--- config.mk ---
export PLATFORM = asap7
export DESIGN_NAME = memory_bus_arbiter
export DESIGN_NICKNAME = d
export VERILOG_FILES = /design/src/rtl/memory_bus_arbiter.sv
export SDC_FILE = /design/constraint.sdc
export NUM_CORES = 1
export LEC_CHECK = 0
export BUFFER_PORTS_ARGS = -buffer_cell BUFx2_ASAP7_75t_R
export CORE_MARGIN = 0.75
export CORE_UTILIZATION = 44
export CORNER = WC
export CTS_BUF_LIST = BUFx8_ASAP7_75t_R
export CTS_CLUSTER_SIZE = 10
export DETAILED_ROUTE_END_ITERATION = 16
export GPL_ROUTABILITY_DRIVEN = 0
export GPL_TIMING_DRIVEN = 0
export PLACE_DENSITY = 0.8
export RECOVER_POWER = 50
export SYNTH_ARGS = -nofsm -noshare
export SYNTH_HDL_FRONTEND = slang
export SYNTH_SLANG_ARGS = --single-unit
export TNS_END_PERCENT = 10
--- constraint.sdc ---
# times in ps, capacitances in fF
create_clock -name i_Clock -period 750 [get_ports i_Clock]
set_input_delay 150 -clock i_Clock [delete_from_list [all_inputs] [get_ports i_Clock]]
set_output_delay 150 -clock i_Clock [all_outputs]
set_load 3 [all_outputs]
--- src/rtl/memory_bus_arbiter.sv ---
// Shares one AXI-Lite master port between the instruction-fetch path (read-only)
// and the data-memory path, one transaction at a time, round-robin on ties.
module memory_bus_arbiter #(
  parameter int XLEN = 32
) (
  input  logic            i_Clock,
  input  logic            i_Reset,

  input  logic            i_Instr_Req_Valid,
  input  logic [XLEN-1:0] i_Instr_Req_Addr,
  output logic            o_Instr_Req_Ready,
  output logic            o_Instr_Resp_Valid,
  output logic [XLEN-1:0] o_Instr_Resp_Data,
  output logic            o_Instr_Resp_Error,

  input  logic            i_Data_Req_Valid,
  input  logic            i_Data_Req_Write,
  input  logic [XLEN-1:0] i_Data_Req_Addr,
  input  logic [XLEN-1:0] i_Data_Req_Wdata,
  input  logic [3:0]      i_Data_Req_Wstrb,
  output logic            o_Data_Req_Ready,
  output logic            o_Data_Resp_Valid,
  output logic [XLEN-1:0] o_Data_Resp_Rdata,
  output logic            o_Data_Resp_Error,

  output logic [XLEN-1:0] m_axil_araddr,
  output logic            m_axil_arvalid,
  input  logic            m_axil_arready,
  input  logic [XLEN-1:0] m_axil_rdata,
  input  logic [1:0]      m_axil_rresp,
  input  logic            m_axil_rvalid,
  output logic            m_axil_rready,
  output logic [XLEN-1:0] m_axil_awaddr,
  output logic            m_axil_awvalid,
  input  logic            m_axil_awready,
  output logic [XLEN-1:0] m_axil_wdata,
  output logic [3:0]      m_axil_wstrb,
  output logic            m_axil_wvalid,
  input  logic            m_axil_wready,
  input  logic [1:0]      m_axil_bresp,
  input  logic            m_axil_bvalid,
  output logic            m_axil_bready
);

  typedef enum logic [2:0] {
    S_IDLE,
    S_RD_ADDR,
    S_RD_DATA,
    S_WR,
    S_WR_RESP,
    S_RESP
  } state_t;

  typedef enum logic {
    REQ_INSTR = 1'b0,
    REQ_DATA  = 1'b1
  } req_t;

  state_t          state_q, state_d;
  req_t            lastGrant_q, lastGrant_d;
  req_t            reqId_q, reqId_d;
  logic [XLEN-1:0] addr_q, addr_d;
  logic [XLEN-1:0] wdata_q, wdata_d;
  logic [3:0]      wstrb_q, wstrb_d;
  logic            awDone_q, awDone_d;
  logic            wDone_q, wDone_d;
  logic [XLEN-1:0] respData_q, respData_d;
  logic            respError_q, respError_d;
  logic            grantInstr, grantData;

  // A tie goes to whichever requester was not served last.
  assign grantInstr = i_Instr_Req_Valid &&
                      (!i_Data_Req_Valid || (lastGrant_q == REQ_DATA));
  assign grantData  = i_Data_Req_Valid &&
                      (!i_Instr_Req_Valid || (lastGrant_q == REQ_INSTR));

  always_ff @(posedge i_Clock or posedge i_Reset) begin
    if (i_Reset) begin
      state_q     <= S_IDLE;
      lastGrant_q <= REQ_DATA;
      reqId_q     <= REQ_INSTR;
      addr_q      <= '0;
      wdata_q     <= '0;
      wstrb_q     <= '0;
      awDone_q    <= 1'b0;
      wDone_q     <= 1'b0;
      respData_q  <= '0;
      respError_q <= 1'b0;
    end else begin
      state_q     <= state_d;
      lastGrant_q <= lastGrant_d;
      reqId_q     <= reqId_d;
      addr_q      <= addr_d;
      wdata_q     <= wdata_d;
      wstrb_q     <= wstrb_d;
      awDone_q    <= awDone_d;
      wDone_q     <= wDone_d;
      respData_q  <= respData_d;
      respError_q <= respError_d;
    end
  end

  always_comb begin
    state_d            = state_q;
    lastGrant_d        = lastGrant_q;
    reqId_d            = reqId_q;
    addr_d             = addr_q;
    wdata_d            = wdata_q;
    wstrb_d            = wstrb_q;
    awDone_d           = awDone_q;
    wDone_d            = wDone_q;
    respData_d         = respData_q;
    respError_d        = respError_q;
    o_Instr_Req_Ready  = 1'b0;
    o_Data_Req_Ready   = 1'b0;
    o_Instr_Resp_Valid = 1'b0;
    o_Data_Resp_Valid  = 1'b0;
    m_axil_arvalid     = 1'b0;
    m_axil_rready      = 1'b0;
    m_axil_awvalid     = 1'b0;
    m_axil_wvalid      = 1'b0;
    m_axil_bready      = 1'b0;

    unique case (state_q)
      S_IDLE: begin
        o_Instr_Req_Ready = grantInstr;
        o_Data_Req_Ready  = grantData;
        if (grantInstr) begin
          reqId_d     = REQ_INSTR;
          lastGrant_d = REQ_INSTR;
          addr_d      = i_Instr_Req_Addr;
          wdata_d     = '0;
          wstrb_d     = '0;
          state_d     = S_RD_ADDR;
        end else if (grantData) begin
          reqId_d     = REQ_DATA;
          lastGrant_d = REQ_DATA;
          addr_d      = i_Data_Req_Addr;
          wdata_d     = i_Data_Req_Wdata;
          wstrb_d     = i_Data_Req_Wstrb;
          state_d     = i_Data_Req_Write ? S_WR : S_RD_ADDR;
        end
      end

      S_RD_ADDR: begin
        m_axil_arvalid = 1'b1;
        if (m_axil_arready) begin
          state_d = S_RD_DATA;
        end
      end

      S_RD_DATA: begin
        m_axil_rready = 1'b1;
        if (m_axil_rvalid) begin
          respData_d  = m_axil_rdata;
          respError_d = (m_axil_rresp != 2'b00);
          state_d     = S_RESP;
        end
      end

      // AW and W retire independently; move on once both have handshaken.
      S_WR: begin
        m_axil_awvalid = !awDone_q;
        m_axil_wvalid  = !wDone_q;
        if ((awDone_q || m_axil_awready) && (wDone_q || m_axil_wready)) begin
          awDone_d = 1'b0;
          wDone_d  = 1'b0;
          state_d  = S_WR_RESP;
        end else begin
          awDone_d = awDone_q || m_axil_awready;
          wDone_d  = wDone_q || m_axil_wready;
        end
      end

      S_WR_RESP: begin
        m_axil_bready = 1'b1;
        if (m_axil_bvalid) begin
          respData_d  = '0;
          respError_d = (m_axil_bresp != 2'b00);
          state_d     = S_RESP;
        end
      end

      S_RESP: begin
        o_Instr_Resp_Valid = (reqId_q == REQ_INSTR);
        o_Data_Resp_Valid  = (reqId_q == REQ_DATA);
        state_d            = S_IDLE;
      end

      default: begin
        state_d = S_IDLE;
      end
    endcase
  end

  assign m_axil_araddr      = addr_q;
  assign m_axil_awaddr      = addr_q;
  assign m_axil_wdata       = wdata_q;
  assign m_axil_wstrb       = wstrb_q;
  assign o_Instr_Resp_Data  = respData_q;
  assign o_Instr_Resp_Error = respError_q;
  assign o_Data_Resp_Rdata  = respData_q;
  assign o_Data_Resp_Error  = respError_q;

endmodule

==> results of run 1 <==
==> per-stage QoR <==
stage | util | worst slack [ps] | hold WS [ps] | instance area, um^2 | total power (uW)
floorplan | - | 249 | 80.6 | 87.2 | 628
global placement | 0.615 | 147 | 83.0 | 113 | 780
detailed placement | 0.620 | 154 | 83.9 | 114 | 788
CTS | 0.634 | 103 | 79.6 | 117 | 876
global route | 0.629 | 74.6 | 85.6 | 116 | 905
finish | 0.629 | 111 | 82.5 | 116 | 869
==> worst max-delay path: stages, from the launching register on <==
cell,delay [ps]
DFFASRHQNx1,127
AND3x1,81
OA211x2,57
BUFx2,46
BUFx2,52
BUFx2,45
==> logic make-up after synthesis <==
family / synth area share
AOI/OAI and AO/OA: 0.268
buffers and inverters: 0.175
DFF: 0.496
other: 0.000530
and+or+nand+nor: 0.0609
==> registers in the layout (all words and copies together) (netlist names) <==
| register | flops |
|---|---|
| wDone_q | 1 |
| reqId_q | 1 |
| m_axil_araddr | 32 |
| m_axil_wstrb | 4 |
| o_Data_Resp_Error | 1 |
| o_Data_Resp_Rdata | 32 |
| awDone_q | 1 |
| state_q | 3 |
| m_axil_wdata | 32 |
| lastGrant_q | 1 |
==> layout make-up <==
cell class,count,share of cell area
buffer,100,0.0685
clock buffer,10,0.0151
clock inverter,6,0.00591
inverter,148,0.0559
multi-input combinational,242,0.234
sequential,108,0.353
tap,100,0.0251
tie,108,0.0407
timing repair buffer,322,0.202
==> report_power, final <==
group	leakage (uW)	switching [uW]	internal [uW]
clock network	0.0454	49.3	40.3
logic	0.787	287	225
registers	0.264	41.7	225
==> layout by cell type, fill, tap and decap left out, drive strengths merged <==
cell / instances
OA211: 34
AO221: 2
OA21: 5
OAI22: 1
AOI21: 100
DFFASRHQN: 108
AO22: 36
AND3: 3
TIEHI: 108
AND4: 2
OR2: 1
NAND2: 36
AO21: 5
AOI221: 1
OR4: 1
INV: 154
BUF: 432
OR3: 5
AND2: 6
AOI22: 1
NOR2: 3
==> how the worst min path moves through the flow <==
stage | startpoint | to | slack (ps)
CTS | i_Reset | m_axil_wstrb[1] | 80
finish | m_axil_araddr[27] | m_axil_araddr[27] | 83
floorplan | o_Data_Resp_Rdata[10] | o_Data_Resp_Rdata[10] | 81
global placement | o_Data_Resp_Rdata[25] | o_Data_Resp_Rdata[25] | 83
detailed placement | o_Data_Resp_Rdata[21] | o_Data_Resp_Rdata[21] | 84
global route | m_axil_araddr[27] | m_axil_araddr[27] | 86
==> routing by layer <==
layer  track usage  vias to the layer above
M1               -                     2600
M3           0.201                      515
M4          0.0585                      132
M7               0                        -
M2           0.230                     3551
M5          0.0449                        0
M6               0                        0
==> Flow_metrics.wiki, run 1 <==
{| class="wikitable"
! Metric !! Value
|-
| Result of the run || finished with violations
|-
| Violations in the final reports || slew limit
|-
| Std-Cell Rows || 50
|-
| TritonCTS clock tree || done
|-
| Count of port buffers added during placement || 320
|-
| Count of state elements after synthesis || 108
|-
| Reg clk slew, reported paths || 30 ps
|-
| Dpl hpwl || ~1700 um
|-
| Total Nets Final || between 1,000 and 1,500
|-
| M4 wire len || between 300 and 400 um
|-
| Post-cts gate resize count || 0
|-
| First-pass iteration count of the detailed router || 4
|-
| Worst EP required || around 600 ps
|-
| Netlist Area Pre-Place || ~83 um^2
|-
| Deepest clock path buffer count || 2
|-
| M3 layer wire length in the routed design || just under 900 um
|-
| Total Routed Length || 2040 um
|-
| CTS hold repair buffers || 0
|-
| Share of the cycle needed by the critical path after routing || 0.852
|-
| Synthesis Warnings || 1
|-
| Number of global-route vias before repair || approximately 6,600
|-
| Area Growth Syn to Fin || 40.6%
|-
| Worst Reg-to-Reg Cells || 8
|-
| Pin count of the biggest net entering global routing || 50
|-
| Ports || approximately 320
|-
| Worst min-delay path class || reg -> reg
|-
| Sequential cell area fraction in the yosys report || 0.496
|-
| Slew at the pin closest to its max-slew limit || roughly 330 ps
|-
| Count of pins over their slew limit || 60
|-
| Number of sinks handled by clock tree synthesis || about 110
|-
| Arrival time of the worst setup path || ~490 ps
|-
| VDD IR max || 1.82 mV
|-
| Wire length on M2 || 708 um
|-
| Overall die width || roughly 15 um
|-
| Worst setup path category || reg -> out
|-
| Yosys top cell area share || 0.496
|-
| Ratio of cells with drive above 1 in the final layout || 0.465
|-
| Post-route non-filler standard cell count || approximately 1,100
|-
| Critical Path Start Type || register
|-
| Multi-input logic area || 27.1 um^2
|-
| Hold Path Cell Cnt || 1
|-
| P_leak || roughly 1.1 uW
|-
| Average routed wire per standard cell || between 1.5 and 2 um
|-
| Filler Cells Inserted || 1,013
|-
| RSZ-0062 raised after global routing || no
|-
| Top FF cell, synth || DFFASRHQNx1
|-
| Achievable Freq || approximately 1.6 GHz
|-
| Worst-path maximum fanout || 10
|-
| DRC Markers || 0
|-
| FF-to-FF Start || state_q[0]
|-
| Reg area || a little over 40 um^2
|-
| Total negative slack for setup checks || 0 ps
|-
| Post-synth top area cell || DFFASRHQNx1
|-
| Placed cell count || 1,128
|-
| Top cells by area, synth || DFFASRHQNx1 50%, AOI21x1 14%, BUFx2 7.9%
|-
| Violation count after the first detailed-route iteration || between 150 and 200
|-
| Reg-to-Reg End || o_Data_Resp_Rdata[8]
|-
| Via count || 6,798
|-
| Final worst path period need || 639 ps
|-
| Number of distinct library cell variants in the gate-level netlist after synthesis || 26
|-
| Origin of the worst setup path || state_q[2]
|-
| Worst Setup EP || o_Data_Req_Ready
|-
| Power density over the cells || ~7500 nW/um^2
|-
| Number of H-tree branching levels || 3
|-
| Relative slew margins || -0.0332
|-
| Commonest cells in the synthesized netlist || 146 x INVx1, 108 x DFFASRHQNx1, 100 x AOI21x1
|-
| Number of CTS-inserted buffers || 9
|-
| Overflow left after global routing || 0
|-
| Most frequent cell after synthesis || INVx1
|-
| Async set-or-reset flop fraction in the synthesized netlist || 1.00
|-
| Post-Synthesis Mean Instance Area || 0.138 um^2
|-
| Die Outline Area || around 230 um^2
|-
| Global-route wire length before repair || between 3000 and 4000 um
|-
| Gate count after technology mapping || roughly 600
|-
| Internal reg-to-reg setup slack || between 200 and 300 ps
|-
| Worst skew pair latency || around 79 ps
|-
| Post-CTS setup buffers || 0
|-
| Master cell of the clock root buffer || BUFx8
|-
| Number of nets still failing antenna checks after routing || 0
|-
| Count of final hold-check violations || 0
|-
| Initial Utilization || 0.448
|-
| Highest routed metal layer || M5
|-
| Die extent in y || between 15 and 20 um
|-
| Worst Clk Skew || 5.61 ps
|-
| CP Capture Type || output port
|-
| Post-DR vias/cell || between 5 and 6
|-
| Core Area || around 180 um^2
|-
| Final Setup Violations || 0
|-
| Maximum Capacitance Violations || 0
|-
| Ant diodes || 0
|-
| All-Layer GR Usage || 0.108
|}
No activity file was read; power rests on OpenSTA's default activity.
==> run 2, diff against run 1 <==
--- a/config.mk
+++ b/config.mk
@@ -14,7 +14,7 @@
 export DETAILED_ROUTE_END_ITERATION = 16
 export GPL_ROUTABILITY_DRIVEN = 0
 export GPL_TIMING_DRIVEN = 0
-export PLACE_DENSITY = 0.8
+export PLACE_DENSITY_LB_ADDON = 0.1
 export RECOVER_POWER = 50
 export SYNTH_ARGS = -nofsm -noshare
 export SYNTH_HDL_FRONTEND = slang
==> Flow_metrics.wiki, run 2 (synthesis results as in run 1) <==
{| class="wikitable"
! Metric !! Value
|-
| Ant diodes || 0
|-
| Reg clk slew, reported paths || 31 ps
|-
| Pin count of the biggest net entering global routing || between 40 and 50
|-
| Global-route wire length before repair || 3020 um
|-
| Slowest stage delay, CP || about 130 ps
|-
| Master cell of the clock root buffer || BUFx8
|-
| M4 wire len || 244 um
|-
| FF-to-FF Start || state_q[0]
|-
| Worst skew pair latency || ~82 ps
|-
| Most common library cell in the layout ignoring fill and taps || BUFx2
|-
| Violations in the final reports || slew limit
|-
| CTS hold repair buffers || 0
|-
| Total Nets Final || ~1,200
|-
| Power density over the cells || ~7400 nW/um^2
|-
| Overall die width || 15.2 um
|-
| Number of global-route vias before repair || 6,480
|-
| Achievable Freq || roughly 1.6 GHz
|-
| Net switching fraction of the power || 0.436
|-
| Critical Path Most Common Cell || BUFx2
|-
| Dpl hpwl || approximately 1600 um
|-
| Core Area || around 180 um^2
|-
| Overflow left after global routing || 0
|-
| Worst EP required || roughly 600 ps
|-
| Initial Utilization || 0.448
|-
| Final worst path period need || roughly 640 ps
|-
| Commonest non-fill, non-tap cells in the layout || 410 x BUFx2, 147 x INVx1, 108 x DFFASRHQNx1, 108 x TIEHIx1, 100 x AOI21x1
|-
| Deepest clock path buffer count || 2
|-
| Worst-path maximum fanout || 10
|-
| Count of port buffers added during placement || 320
|-
| All-Layer GR Usage || 0.102
|-
| CP Capture Type || output port
|-
| Worst hold slack || just over 80 ps
|-
| Maximum Capacitance Violations || 0
|-
| First-pass iteration count of the detailed router || 2
|-
| Hold path startpoint || o_Data_Resp_Rdata[10]
|-
| Number of H-tree branching levels || 3
|-
| Ratio of cells with drive above 1 in the final layout || 0.465
|-
| Result of the run || finished with violations
|-
| Total Routed Length || between 1500 and 2000 um
|-
| Critical Path Start Type || register
|-
| Via count || slightly below 7,000
|-
| Violation count after the first detailed-route iteration || about 150
|-
| Ports || 321
|-
| Post-CTS setup buffers || 0
|-
| Final Setup Violations || 0
|-
| Combinational Power Share || 0.589
|-
| Arrival time of the worst setup path || between 400 and 500 ps
|-
| Share of the cycle needed by the critical path after routing || 0.854
|-
| Die extent in y || around 15 um
|-
| RSZ-0062 raised after global routing || no
|-
| Die Outline Area || approximately 230 um^2
|-
| Relative slew margins || -0.753
|-
| Worst setup path category || reg -> out
|-
| Buffers plus inverters on the worst setup path || 3
|-
| Std-Cell Rows || 50
|-
| Fraction of power consumed by the clock network || 0.105
|-
| P_leak || 1.10 uW
|-
| Post-cts gate resize count || 0
|-
| Count of pins over their slew limit || 45
|-
| Wire length on M2 || 700 um
|-
| Worst min-delay path class || reg -> reg
|-
| TritonCTS clock tree || done
|-
| DRC Markers || 0
|-
| Cell chain of the critical path || AND3x1, OA211x2, BUFx2, BUFx2, BUFx2
|-
| Number of CTS-inserted buffers || 9
|-
| Slew at the pin closest to its max-slew limit || 561 ps
|-
| Sequential cell fraction of total power || 0.307
|-
| Post-DR vias/cell || 5.92
|-
| Average routed wire per standard cell || between 1.5 and 2 um
|-
| Number of sinks handled by clock tree synthesis || 108
|-
| Origin of the worst setup path || state_q[2]
|-
| Total negative slack for setup checks || 0 ps
|-
| Worst Clk Skew || roughly 6.1 ps
|-
| Area Growth Syn to Fin || 41.8%
|-
| Critical-path cell with the highest stage delay || DFFASRHQNx1
|-
| Count of final hold-check violations || 0
|-
| Crit path max-delay family || buffers and inverters
|-
| Number of nets still failing antenna checks after routing || 0
|-
| M3 layer wire length in the routed design || about 810 um
|-
| P_int || between 400 and 500 uW
|-
| VDD IR max || around 2.6 mV
|-
| Switching power total || 378 uW
|}
==> run 2: cell count changes in the layout (fill, tap and decap cells not counted), sizes merged <==
cell	before	now
INV	154	151
CKINVDC	0	4
BUF	432	431
==> run 2: final timing paths <==
check | cells past startpoint | endpoint | slack, ps
setup / recovery | 5 | o_Data_Req_Ready | 109
hold / removal | 1 | o_Data_Resp_Rdata[10] | 82
setup reg to reg | 8 | o_Data_Resp_Rdata[17] | 272
hold reg to reg | 1 | o_Data_Resp_Rdata[10] | 82
max in group asynchronous | 4 | lastGrant_q | 144
min in group asynchronous | 2 | m_axil_wstrb[2] | 224
==> run 2: final cells by class <==
| type | instances | area [um^2] |
|---|---|---|
| Clock inverter | 7 | 1.65 |
| Tie cell | 108 | 4.72 |
| Buffer | 100 | 7.95 |
| Clock buffer | 9 | 1.57 |
| Timing Repair Buffer | 322 | 23.7 |
| Fill cell | 1095 | 67.4 |
| Sequential cell | 108 | 40.9 |
| Inverter | 148 | 6.49 |
| Tap cell | 100 | 2.92 |
| Multi-Input combinational cell | 242 | 27.1 |
==> run 2: per-layer routing <==
| metal | vias up | part of all wire | GRT usage |
|---|---|---|---|
| M3 | 486 | 0.42 | 0.176 |
| M2 | 3506 | 0.36 | 0.232 |
| M4 | 181 | 0.13 | 0.0447 |
| M5 | 0 | 0.089 | 0.0571 |
| M6 | 0 | 0 | 0 |
| M7 | - | 0 | 0 |
| M1 | 2600 | - | - |
==> run 2: power groups by stage <==
stage / Clock [uW] / Sequential [uW] / Combinational [uW]
after floorplan: 0 / 265 / 363
after global placement: 0 / 270 / 511
after CTS: 92.1 / 267 / 516
after detailed placement: 0 / 269 / 515
after global routing: 96.1 / 271 / 537
final: 90.8 / 266 / 511
==> run 2: stage by stage <==
step	total power (uW)	util	cells	area [um^2]	setup WS (ps)
after floorplan	628	-	706	87.2	249
after global placement	781	0.615	1126	113	144
after detailed placement	785	0.619	1128	114	161
after CTS	875	0.637	1144	117	107
after global routing	904	0.635	1144	117	82.9
final	868	0.635	1144	117	109
==> run 3, diff against run 2 <==
--- a/config.mk
+++ b/config.mk
@@ -7,7 +7,7 @@
 export LEC_CHECK = 0
 export BUFFER_PORTS_ARGS = -buffer_cell BUFx2_ASAP7_75t_R
 export CORE_MARGIN = 0.75
-export CORE_UTILIZATION = 44
+export CORE_UTILIZATION = 50
 export CORNER = WC
 export CTS_BUF_LIST = BUFx8_ASAP7_75t_R
 export CTS_CLUSTER_SIZE = 10
==> constraint.sdc (replaced) <==
# times in ps, capacitances in fF
create_clock -name i_Clock -period 760 [get_ports i_Clock]
set_input_delay 152 -clock i_Clock [delete_from_list [all_inputs] [get_ports i_Clock]]
set_output_delay 152 -clock i_Clock [all_outputs]
set_load 3 [all_outputs]
==> Flow_metrics.wiki, run 3 (synthesis results as in run 1) <==
{| class="wikitable"
! Metric !! Value
|-
| Ratio of cells with drive above 1 in the final layout || 0.464
|-
| Post-CTS setup buffers || 0
|-
| Worst Clk Skew || between 5 and 6 ps
|-
| CP Capture Type || output port
|-
| Worst setup path category || reg -> out
|-
| Violations in the final reports || slew limit
|-
| Filler Cells Inserted || approximately 900
|-
| Maximum Capacitance Violations || 0
|-
| Final worst path period need || approximately 630 ps
|-
| Overflow left after global routing || 0
|-
| Number of CTS-inserted buffers || 9
|-
| TritonCTS clock tree || done
|-
| Total Routed Length || 1890 um
|-
| Critical Path Most Common Cell || BUFx2
|-
| Total negative slack for setup checks || 0 ps
|-
| Overall die width || 14.3 um
|-
| Worst EP required || ~610 ps
|-
| RSZ-0062 raised after global routing || no
|-
| Critical Path Start Type || register
|-
| Violation count after the first detailed-route iteration || between 100 and 150
|-
| Result of the run || finished with violations
|-
| Worst skew pair latency || 80 ps
|-
| Critical-path cell with the highest stage delay || DFFASRHQNx1
|-
| Number of global-route vias before repair || roughly 6,500
|-
| Final Setup Violations || 0
|-
| Worst hold slack || a little over 80 ps
|-
| Number of nets still failing antenna checks after routing || 0
|-
| Fraction of power consumed by the clock network || 0.100
|-
| Cell chain of the critical path || AND3x1, OA211x2, BUFx2, BUFx2, BUFx2
|-
| First-pass iteration count of the detailed router || 4
|-
| Combinational Power Share || 0.591
|-
| Dpl hpwl || around 1600 um
|-
| Average routed wire per standard cell || between 1.5 and 2 um
|-
| Most common library cell in the layout ignoring fill and taps || BUFx2
|-
| Crit path max-delay family || buffers and inverters
|-
| Share of the cycle needed by the critical path after routing || 0.835
|-
| Reg clk slew, reported paths || around 32 ps
|-
| All-Layer GR Usage || 0.114
|-
| DRC Markers || 0
|-
| Worst-path maximum fanout || 10
|-
| Sequential cell fraction of total power || 0.309
|-
| P_leak || around 1.1 uW
|-
| Power density over the cells || 7320 nW/um^2
|-
| Pin count of the biggest net entering global routing || 42
|-
| Worst min-delay path class || reg -> reg
|-
| Total Nets Final || 1,185
|-
| Master cell of the clock root buffer || BUFx8
|-
| Slew at the pin closest to its max-slew limit || about 350 ps
|-
| Die extent in y || about 14 um
|-
| Post-cts gate resize count || 0
|-
| Ports || 321
|-
| CTS hold repair buffers || 0
|-
| Std-Cell Rows || 47
|-
| Count of pins over their slew limit || 29
|-
| Post-route core utilization || 0.717
|-
| Initial Utilization || 0.508
|-
| Achievable Freq || about 1.6 GHz
|-
| Post-route total power || between 800 and 900 uW
|-
| Relative slew margins || -0.0962
|-
| Number of H-tree branching levels || 3
|-
| Ant diodes || 0
|-
| Switching power total || 370 uW
|-
| Commonest non-fill, non-tap cells in the layout || 411 x BUFx2, 148 x INVx1, 108 x DFFASRHQNx1, 108 x TIEHIx1, 100 x AOI21x1
|-
| Core Area || about 160 um^2
|-
| Number of sinks handled by clock tree synthesis || 108
|-
| Count of port buffers added during placement || between 300 and 400
|-
| Arrival time of the worst setup path || 483 ps
|-
| Slowest stage delay, CP || between 100 and 150 ps
|-
| Deepest clock path buffer count || 2
|-
| Buffers plus inverters on the worst setup path || 3
|-
| Internal reg-to-reg setup slack || roughly 280 ps
|-
| P_int || 481 uW
|-
| Post-DR vias/cell || approximately 6.0
|-
| Area Growth Syn to Fin || 41.0%
|-
| VDD IR max || roughly 2.3 mV
|-
| Global-route wire length before repair || 3050 um
|-
| Die Outline Area || 206 um^2
|-
| Count of final hold-check violations || 0
|-
| Net switching fraction of the power || 0.434
|-
| Via count || 6,792
|}
run 3: worst register-to-register path: stages, from the launching register on:
cell and delay, ps:
DFFASRHQNx1 121, INVx1 57, OR3x1 54, BUFx3 41, AO221x1 48, BUFx3 34
BUFx12f 33, BUFx4f 42, AOI21x1 24
run 3: final timing paths:
path	from	end	cells after the start
min reg2reg	m_axil_araddr[12]	m_axil_araddr[12]	1
min in group asynchronous	i_Reset	o_Data_Resp_Rdata[10]	2
max reg2reg	state_q[0]	o_Data_Resp_Rdata[11]	8
min	m_axil_araddr[12]	m_axil_araddr[12]	1
max	state_q[2]	o_Data_Req_Ready	5
max in group asynchronous	i_Reset	m_axil_araddr[5]	4
run 3: layout make-up:
cell class                      count  area, um^2  area share
Timing Repair Buffer              322        23.5       0.202
Buffer                            100        7.95      0.0683
Multi-Input combinational cell    242        27.1       0.233
Tap cell                           94        2.74      0.0236
Tie cell                          108        4.72      0.0406
Inverter                          148        6.49      0.0558
Sequential cell                   108        40.9       0.352
Clock inverter                      7        1.37      0.0118
Clock buffer                        9        1.57      0.0135
run 3: metrics by stage:
| stage | setup WS (ps) | cells | cell area, um^2 |
|---|---|---|---|
| after floorplan | 255 | 706 | 87.2 |
| after global placement | 160 | 1120 | 113 |
| after detailed placement | 169 | 1122 | 114 |
| after CTS | 124 | 1138 | 117 |
| after global routing | 103 | 1138 | 116 |
| final | 125 | 1138 | 116 |
run 3: routing by layer:
| metal | GRT usage | wire length, um | vias up |
|---|---|---|---|
| M1 | - | - | 2600 |
| M2 | 0.258 | 662 | 3487 |
| M3 | 0.198 | 811 | 529 |
| M4 | 0.0497 | 260 | 176 |
| M5 | 0.0619 | 159 | 0 |
| M6 | 0 | 0 | 0 |
| M7 | 0 | 0 | - |
run 3: power groups by stage:
stage | combinational, uW | clock (uW) | sequential (uW)
2_1_floorplan | 358 | 0 | 261
3_3_place_gp | 502 | 0 | 266
3_5_place_dp | 508 | 0 | 266
4_1_cts | 508 | 86.3 | 263
5_1_grt | 528 | 90.1 | 267
6_report | 504 | 85.2 | 263
